## config.mk

```make
export PLATFORM = ihp-sg13g2
export DESIGN_NAME = booth_product_accumulator
export DESIGN_NICKNAME = d
export VERILOG_FILES = /design/src/rtl/booth_product_accumulator.sv
export SDC_FILE = /design/constraint.sdc
export NUM_CORES = 1
export LEC_CHECK = 0
export ABC_AREA = 1
export ABC_CLOCK_PERIOD_IN_PS = 5000
export BUFFER_PORTS_ARGS = -buffer_cell sg13g2_buf_2
export CAP_MARGIN = 20
export CORE_MARGIN = 24
export CORE_UTILIZATION = 40
export CTS_BUF_LIST = sg13g2_buf_4 sg13g2_buf_8
export DETAILED_ROUTE_END_ITERATION = 8
export GPL_TIMING_DRIVEN = 1
export MAX_ROUTING_LAYER = Metal4
export PLACE_DENSITY = 0.67
export SETUP_SLACK_MARGIN = 0.2
export SKIP_CTS_REPAIR_TIMING = 1
export SYNTH_ARGS = -nofsm -noshare
export SYNTH_HDL_FRONTEND = slang
export SYNTH_SLANG_ARGS = --single-unit
```

## constraint.sdc

```tcl
create_clock -name clk -period 5 [get_ports clk]
set_clock_uncertainty 0.05 [all_clocks]
set_input_delay 1 -clock clk [delete_from_list [all_inputs] [get_ports clk]]
set_output_delay 1 -clock clk [all_outputs]
set_load 0.1 [all_outputs]
```

## src/rtl/booth_product_accumulator.sv

```systemverilog
// Accumulates a programmed number of signed products from booth_multiplier into a
// wider two's-complement sum, then offers the sum on a valid/ready handshake.
// The multiplier cannot be stalled, so products arriving outside a run are
// discarded and flagged rather than back-pressured.
module booth_product_accumulator #(
    parameter int unsigned WIDTH_PRODUCT = 32,
    parameter int unsigned WIDTH_ACC     = 40, // must be >= WIDTH_PRODUCT
    parameter int unsigned COUNT_WIDTH   = 8
) (
    input  logic                     clk,
    input  logic                     reset,
    input  logic                     start,
    input  logic [COUNT_WIDTH-1:0]   num_terms,
    input  logic                     prod_valid,
    input  logic [WIDTH_PRODUCT-1:0] product,
    output logic                     busy,
    output logic                     acc_valid,
    input  logic                     acc_ready,
    output logic [WIDTH_ACC-1:0]     acc_out,
    output logic                     overflow,
    output logic                     dropped
);

    typedef enum logic [1:0] {
        StIdle  = 2'd0,
        StAccum = 2'd1,
        StDone  = 2'd2
    } state_t;

    state_t                 state_q, state_d;
    logic [WIDTH_ACC-1:0]   acc_q, acc_d;
    logic [COUNT_WIDTH-1:0] remaining_q, remaining_d;
    logic                   overflow_q, overflow_d;
    logic                   dropped_q, dropped_d;

    logic signed [WIDTH_PRODUCT-1:0] product_s;
    logic [WIDTH_ACC-1:0]            product_ext;
    logic [WIDTH_ACC-1:0]            sum;
    logic                            sum_ovf;

    // Sign-extend the product and form the wrapping sum plus its signed-overflow flag
    always_comb begin
        product_s   = product;
        product_ext = WIDTH_ACC'(product_s);
        sum         = acc_q + product_ext;
        // Overflow: both operands share a sign but the result does not.
        sum_ovf     = (acc_q[WIDTH_ACC-1] == product_ext[WIDTH_ACC-1]) &&
                      (sum[WIDTH_ACC-1] != acc_q[WIDTH_ACC-1]);
    end

    // Next-state logic for the run FSM, accumulator, term counter and sticky flags
    always_comb begin
        state_d     = state_q;
        acc_d       = acc_q;
        remaining_d = remaining_q;
        overflow_d  = overflow_q;
        dropped_d   = dropped_q;

        unique case (state_q)
            StIdle: begin
                if (start) begin
                    acc_d       = '0;
                    overflow_d  = 1'b0;
                    dropped_d   = 1'b0;
                    remaining_d = num_terms;
                    if (num_terms != '0) begin
                        state_d = StAccum;
                    end else begin
                        state_d = StDone;
                    end
                end
                // A product seen alongside start still arrived before the run began.
                if (prod_valid) begin
                    dropped_d = 1'b1;
                end
            end

            StAccum: begin
                if (prod_valid) begin
                    acc_d       = sum;
                    remaining_d = remaining_q - COUNT_WIDTH'(1);
                    if (sum_ovf) begin
                        overflow_d = 1'b1;
                    end
                    if (remaining_q == COUNT_WIDTH'(1)) begin
                        state_d = StDone;
                    end
                end
            end

            StDone: begin
                // start is deliberately not looked at here, even on the handshake cycle.
                if (acc_ready) begin
                    state_d = StIdle;
                end
                if (prod_valid) begin
                    dropped_d = 1'b1;
                end
            end

            default: begin
                state_d = StIdle;
            end
        endcase
    end

    // State register with synchronous active-low reset; reset discards any partial sum
    always_ff @(posedge clk) begin
        if (!reset) begin
            state_q     <= StIdle;
            acc_q       <= '0;
            remaining_q <= '0;
            overflow_q  <= 1'b0;
            dropped_q   <= 1'b0;
        end else begin
            state_q     <= state_d;
            acc_q       <= acc_d;
            remaining_q <= remaining_d;
            overflow_q  <= overflow_d;
            dropped_q   <= dropped_d;
        end
    end

    // Outputs come straight from registers, so nothing combinational reaches them
    always_comb begin
        busy      = (state_q != StIdle);
        acc_valid = (state_q == StDone);
        acc_out   = acc_q;
        overflow  = overflow_q;
        dropped   = dropped_q;
    end

endmodule
```

==> impl_summary.txt, run 1 <==
----------------------------------------------------
[Place]
  Port Buf Inserts ... 88
  Final weighted congestion in routability-driven placement ... 0.6860
  DP Wirelength ... approximately 13000 µm
  Number of instances in the placed design ... slightly below 800

[Pwr]
  Switching part of the total ... 31.53%
  Worst VDD drop ... roughly 0.0024 V
  Comb pwr share ... about 29%
  Clock power frac ... ~15%
  Cell Pwr Density ... between 100 and 150 nW/µm²
  Switching pwr ... 0.3542 mW
  Lkg Pwr ... ~590 nW
  Internal power of the cells ... 0.7687 mW
  Sequential cell fraction of total power ... 56.1%

[Worst setup path]
  Endpoint arrival time on the critical path ... between 3 and 4 ns
  Data required, critical path ... about 5.1 ns
  Setup Crit Path Kind ... in2reg
  Biggest cell delay along the critical path ... ~0.19 ns
  Sort of element at the end of the critical path ... flip-flop
  Max FO, Critical Path ... 5
  Critical path's top delay family ... simple AND/OR/NAND/NOR gates
  Cell with the largest stage delay on the worst path ... sg13g2_o21ai_1
  Worst path buffer plus inverter count ... 1
  Cell seen most often among critical-path stages ... sg13g2_nand2_2
  Critical Path Start Type ... input port

[Cells and area]
  Post-layout nets ... approximately 850
  Fraction of layout cells with a size suffix above 1 ... around 17%
  Final cell count without fillers ... approximately 800
  Area overhead of the layout relative to synthesis ... 18.26%
  Count of filler cells inserted in the layout ... roughly 1200
  Antenna diode count ... 0

[Synthesis]
  Gate count of the mapped netlist ... 645
  Synthesized area divided by synthesized cell count ... between 10 and 15 µm²
  Commonest cells in the netlist ... sg13g2_nand2_1, sg13g2_a21oi_1, sg13g2_inv_1, sg13g2_nor2_1, sg13g2_o21ai_1
  Count of state elements after synthesis ... 52
  Area share of the largest cell type after synthesis ... 34.31%
  Library cell with the highest instance count after synthesis ... sg13g2_nand2_1
  Post-Syn Area ... roughly 7400 µm²
  Top flip-flop cell by instance count after synthesis ... sg13g2_dfrbpq_1
  Synth warnings ... 1
  Cell types occupying the most area after synthesis ... sg13g2_dfrbpq_1, sg13g2_a21oi_1, sg13g2_nand2_1
  Biggest area consumer among synthesized cells ... sg13g2_dfrbpq_1
  Number of library cell types mapped by synthesis ... 24
  Sequential cell area fraction in the yosys report ... 34.31%

[Flow run]
  Number of max-cap violations ... 0

[Global route]
  Antenna violations before repair ... 0
  Global-route wire length before repair ... 25540 µm
  Pin count of the biggest net entering global routing ... 9
  Congestion Overflow GR ... 0
  Vias in the first global route ... 4307
  Overall global routing resource usage ... under 10%

[CTS]
  Clock tree from TritonCTS ... done
  Root buffer cell ... sg13g2_buf_4
  Post-CTS clock slew at the launch and capture registers of the worst setup and hold paths ... around 0.060 ns
  CTS buffer count ... 9
  Maximum number of buffers from clock root to sink ... 2
  Worst-Skew Late Latency ... between 0.2 and 0.25 ns
  TritonCTS Sinks ... 52
  H-tree lvl count ... 3

[STA]
  Max_slew headroom ... 83.42%
  Achievable Freq ... a little under 0.3 GHz
  Unrepaired setup endpoints after global routing ... no
  TNS Setup ... 0 ns
  Max-slew violations ... 0
  Final critical-path share of the clock period ... approximately 68%
  Slew at the pin closest to its max-slew limit ... 0.4157 ns
  Final setup viols ... 0
  Pins over their fanout limit ... 0
  Final hold violations ... 0
  Clock period minus final worst setup slack ... between 3 and 4 ns
  Min Hold Slack ... about 0.28 ns

[Floorplan]
  Well-tap cell count ... 0
  Num ports ... 89
  Cell Rows ... 35
  Die width ... ~180 µm
  Standard cell core area ... between 15000 and 20000 µm²
  Starting density of the core ... 41.31%
  Die Span Y ... between 150 and 200 µm
  Die area ... around 34000 µm²

[Route]
  Number of optimization iterations in the first detailed-route pass ... 4
  Highest signal layer in the routed design ... Metal4
  Metal4 layer wire length in the routed design ... 359 µm
  Final WL ... about 16000 µm
  Antenna Violating Nets Remaining ... 0
  Number of DRC markers in iteration 0 ... between 150 and 200
  DR vias/cell ... approximately 5.5
  DRC violation count after routing ... 0
  Via total after detailed routing ... approximately 4400
  Routed length on Metal2 ... 8343 µm
  Routed length per placed instance ... approximately 20 µm
  Wire length on Metal3 ... approximately 7400 µm

[Worst hold path]
  Path category of the worst min-delay check ... reg2reg

[Outcome]
  Outcome ... finished, final reports clean

----------------------------------------------------
-- cells by family (layout without fill, tap and decap cells) --
logic type | after synthesis | count (layout) | share of synthesized area, %
xor gates and xnor gates | 13 | 13 | 2.542
AOI/OAI and AO/OA | 171 | 171 | 21.26
buffers and inverters | 102 | 208 | 7.893
and+or+nand+nor | 306 | 306 | 33.90
DFF | 52 | 52 | 34.31
other | 1 | 52 | 0.09775
-- power by group through the flow --
stage	Combinational (mW)	Sequential [mW]	Clock (mW)
6_report	0.329	0.630	0.164
5_1_grt	0.363	0.633	0.192
4_1_cts	0.330	0.630	0.176
3_5_place_dp	0.329	0.639	0
3_3_place_gp	0.325	0.638	0
2_1_floorplan	0.174	0.709	0
-- cell type report --
class,instances,area (µm²),area share [%]
multi-input combinational,490,4284,48.79
sequential,52,2547,29.01
timing repair buffer,109,950.7,10.83
inverter,86,468.1,5.332
tie,52,377.4,4.298
clock buffer,9,130.6,1.488
clock inverter,4,21.77,0.2480
-- path summary, 6_finish.rpt --
kind	start	endpoint	slack, ns	cells past startpoint
worst max-delay path	product[0]	acc_out[39]	1.62	33
worst min-delay path	remaining_q[7]	remaining_q[7]	0.28	2
worst max register to register	acc_out[0]	acc_out[39]	2.22	32
worst min register to register	remaining_q[7]	remaining_q[7]	0.28	2
-- worst reg2reg max path: cells and delay by family (launching register included) --
| family | cells | stage delay, ns |
|---|---|---|
| compound gates | 4 | 0.56 |
| flops | 1 | 0.22 |
| simple gates | 28 | 1.85 |
-- per-stage QoR --
stage | util, % | worst slack (ns) | total power [mW] | area (µm²)
floorplan | - | 1.785 | 0.8834 | 7795
global placement | 48.01 | 1.469 | 0.9627 | 8627
detailed placement | 48.01 | 1.390 | 0.9678 | 8627
CTS | 48.85 | 1.653 | 1.135 | 8780
global route | 48.85 | 1.363 | 1.188 | 8780
finish | 48.85 | 1.624 | 1.123 | 8780
-- cell usage in the layout, fill, tap and decap left out --
cell               n
sg13g2_a21o_1      1
sg13g2_a21oi_1   109
sg13g2_a21oi_2     3
sg13g2_a221oi_1    1
sg13g2_a22oi_1     1
sg13g2_and2_1      7
sg13g2_buf_1      21
sg13g2_buf_2      88
sg13g2_buf_4       9
sg13g2_dfrbpq_1   52
sg13g2_inv_1      90
sg13g2_nand2_1   119
sg13g2_nand2_2    35
sg13g2_nand2b_1   11
sg13g2_nand3_1    36
sg13g2_nand3b_1    2
sg13g2_nor2_1     69
sg13g2_nor2b_1    12
sg13g2_nor3_1      4
sg13g2_nor4_1      6
sg13g2_o21ai_1    56
sg13g2_or2_1       5
sg13g2_tiehi      52
sg13g2_xnor2_1     1
sg13g2_xor2_1     12
-- sequential cells by signal, summed over array words and instances (netlist names) --
signal	flops
remaining_q	8
acc_out	40
dropped	1
overflow	1
state_q	2
-- layer usage --
layer	vias to the layer above	track usage (%)
Metal1	2379	-
Metal2	1914	15.52
Metal3	78	10.63
Metal4	0	0
Metal5	-	-
(Power assumes the default switching activity.)
==> inputs of run 2 (changes only) <==
--- a/config.mk
+++ b/config.mk
@@ -6,7 +6,7 @@
 export NUM_CORES = 1
 export LEC_CHECK = 0
 export ABC_AREA = 1
-export ABC_CLOCK_PERIOD_IN_PS = 5000
+export ABC_CLOCK_PERIOD_IN_PS = 2700
 export BUFFER_PORTS_ARGS = -buffer_cell sg13g2_buf_2
 export CAP_MARGIN = 20
 export CORE_MARGIN = 24
@@ -15,7 +15,7 @@
 export DETAILED_ROUTE_END_ITERATION = 8
 export GPL_TIMING_DRIVEN = 1
 export MAX_ROUTING_LAYER = Metal4
-export PLACE_DENSITY = 0.67
+export PLACE_DENSITY = 0.69
 export SETUP_SLACK_MARGIN = 0.2
 export SKIP_CTS_REPAIR_TIMING = 1
 export SYNTH_ARGS = -nofsm -noshare
==> constraint.sdc (replaced) <==
create_clock -name clk -period 2.7 [get_ports clk]
set_clock_uncertainty 0.05 [all_clocks]
set_input_delay 0.54 -clock clk [delete_from_list [all_inputs] [get_ports clk]]
set_output_delay 0.54 -clock clk [all_outputs]
set_load 0.1 [all_outputs]
==> run 2 against run 1 <==
- die area did not move
- power rose by 89%
- first-iteration DRC count rose by 35%
- critical endpoint is now acc_out[32]
- largest cell class unchanged
==> impl_summary.txt, run 2 (synthesized netlist as in run 1, its figures left out) <==
----------------------------------------------------
[CTS]
  H-tree lvl count ... 3 (unchanged)
  Clock tree from TritonCTS ... done
  TritonCTS Sinks ... 52 (unchanged)
  Post-CTS clock slew at the launch and capture registers of the worst setup and hold paths ... 0.05 ns (about the same)
  Maximum number of buffers from clock root to sink ... 2 (unchanged)
  Root buffer cell ... sg13g2_buf_4
  Worst-Skew Late Latency ... 0.24 ns (about the same)
  CTS buffer count ... 9 (unchanged)

[Route]
  Number of DRC markers in iteration 0 ... 218 (+35%)
  Final WL ... 17220 µm (+6.7%)
  Antenna Violating Nets Remaining ... 0 (unchanged)
  DR vias/cell ... 5.364 (-1.6%)
  DRC violation count after routing ... 0 (unchanged)
  Number of optimization iterations in the first detailed-route pass ... 4 (unchanged)
  Via total after detailed routing ... 4565 (+4.4%)
  Routed length per placed instance ... 20.23 µm (+0.55%)

[Global route]
  GRT Metal2 Usage ... 17.05% (+1.5 points)
  Routing usage on Metal4 ... 0.02658% (+0.027 points)
  Congestion Overflow GR ... 0 (unchanged)
  GRT Max-Usage Layer ... Metal2
  Global-route wire length before repair ... 26900 µm (+5.3%)
  Overall global routing resource usage ... 9.363% (+0.48 points)
  Vias in the first global route ... 4527 (+5.1%)
  Pin count of the biggest net entering global routing ... 9 (unchanged)
  Antenna violations before repair ... 0 (unchanged)
  Metal3 track utilization from global routing ... 10.64% (about the same)

[Cells and area]
  Fraction of layout cells with a size suffix above 1 ... 19.39% (+2.6 points)
  Most frequent standard cell in the layout excluding fill and tap cells ... sg13g2_nand2_1
  Post-layout nets ... 894 (+5.8%)
  Max reg flops ... 40 (unchanged)
  Final cell count without fillers ... 851 (+6.1%)
  Count of filler cells inserted in the layout ... 1130 (-3.8%)
  Area overhead of the layout relative to synthesis ... 25.00%
  Antenna diode count ... 0 (unchanged)
  Most frequent cells in the layout ... sg13g2_nand2_1, sg13g2_a21oi_1, sg13g2_buf_2, sg13g2_inv_1, sg13g2_nor2_1

[Worst setup path]
  Setup Crit Path Kind ... in2reg
  Sort of element at the end of the critical path ... flip-flop
  Data required, critical path ... 2.76 ns (-2.31 ns)
  Flop-to-flop setup slack ... 0.17 ns (-2.05 ns)
  Biggest cell delay along the critical path ... 0.14 ns (-0.05 ns)
  Cell seen most often among critical-path stages ... sg13g2_nand2_2
  Cell with the largest stage delay on the worst path ... sg13g2_o21ai_1
  Max FO, Critical Path ... 3 (-2)
  Critical Path Start Type ... input port
  Endpoint arrival time on the critical path ... 2.69 ns (-0.75 ns)

[STA]
  Unrepaired setup endpoints after global routing ... yes
  Slew at the pin closest to its max-slew limit ... 0.2376 ns (-0.1781 ns)
  Final setup viols ... 0 (unchanged)
  Final setup slack of the worst path ... 0.06617 ns (-1.558 ns)
  Max_slew headroom ... 90.52% (+7.1 points)
  Achievable Freq ... between 0.3 and 0.4 GHz
  Final critical-path share of the clock period ... a little under 100%
  Max-slew violations ... 0 (unchanged)
  Pins over their fanout limit ... 0 (unchanged)
  Clock period minus final worst setup slack ... approximately 2.6 ns
  Final hold violations ... 0 (unchanged)

[Floorplan]
  Die width ... 184.2 µm (unchanged)
  Cell Rows ... 35 (unchanged)
  Die Span Y ... 184.2 µm (unchanged)
  Standard cell core area ... 17970 µm² (unchanged)
  Well-tap cell count ... 0 (unchanged)
  Num ports ... 89 (unchanged)
  Starting density of the core ... 41.31% (unchanged)
  Die area ... 33940 µm² (unchanged)

[Worst hold path]
  Path category of the worst min-delay check ... reg2reg

[Place]
  Final weighted congestion in routability-driven placement ... 0.6653 (-3.0%)
  Number of instances in the placed design ... 825 (+4.6%)
  Port Buf Inserts ... 88 (unchanged)
  Placement-stage worst setup slack ... -0.1358 ns (-1.526 ns)
  DP Wirelength ... 13930 µm (+4.3%)

[Outcome]
  Outcome ... finished, final reports clean

[Pwr]
  Worst VDD drop ... 0.002303 V (-3.2%)
  Switching pwr ... 0.6811 mW (+92%)
  Sequential cell fraction of total power ... 54.9% (-1.2 points)
  Comb pwr share ... 30.5% (+1.2 points)
  Internal power of the cells ... 1.446 mW (+88%)
  Clock power frac ... 14.6% (about the same)
  Lkg Pwr ... 574.0 nW (-3.0%)
  Cell Pwr Density ... 229.3 nW/µm² (+79%)
  Switching part of the total ... 32.01% (+0.49 points)

[Flow run]
  Number of max-cap violations ... 0 (unchanged)

----------------------------------------------------
run 2: path summary, 6_finish.rpt:
path | startpoint | end | depth (start not counted)
setup / recovery | product[0] | acc_out[32] | 35
setup reg to reg | acc_out[0] | acc_out[32] | 34
hold reg to reg | remaining_q[7] | remaining_q[7] | 2
hold / removal | remaining_q[7] | remaining_q[7] | 2
run 2: layer usage:
metal | wire [µm] | part of all wire [%]
Metal3 | 7421 | 43
Metal5 | 0 | 0
Metal2 | 9128 | 53
Metal4 | 666 | 3.9
run 2: through the flow:
stage          TNS (ns)  util, %  power (mW)  instance area, µm²  hold slack [ns]
3_5_place_dp     -1.052    49.60       1.812                8914           0.2463
2_1_floorplan   -0.2063        -       1.638                7820           0.2332
3_3_place_gp    -0.1634    49.60       1.801                8914           0.2450
4_1_cts               0    50.45       2.126                9067           0.2625
6_report              0    51.64       2.128                9281           0.2634
5_1_grt         -0.8172    51.64       2.244                9281           0.2971
run 2: area by class of cell:
cell class,instances,area (µm²),area share [%]
clock buffer,9,130.6,1.408
inverter,86,468.1,5.044
multi-input combinational,490,4375,47.14
timing repair buffer,158,1359,14.64
sequential,52,2549,27.47
clock inverter,4,21.77,0.2346
tie,52,377.4,4.066
run 2: critical path, delay by kind of cell:
| family | cells | cell delay [ns] |
|---|---|---|
| and+or+nand+nor | 30 | 1.72 |
| AOI/OAI and AO/OA | 2 | 0.21 |
| buffers and inverters | 2 | 0.13 |
| xor gates and xnor gates | 1 | 0.10 |
run 2: power groups by stage:
stage / Combinational, mW / Sequential (mW) / Clock, mW
2_1_floorplan: 0.324 / 1.31 / 0
3_3_place_gp: 0.617 / 1.18 / 0
3_5_place_dp: 0.628 / 1.18 / 0
4_1_cts: 0.630 / 1.17 / 0.328
5_1_grt: 0.714 / 1.17 / 0.356
6_report: 0.648 / 1.17 / 0.311
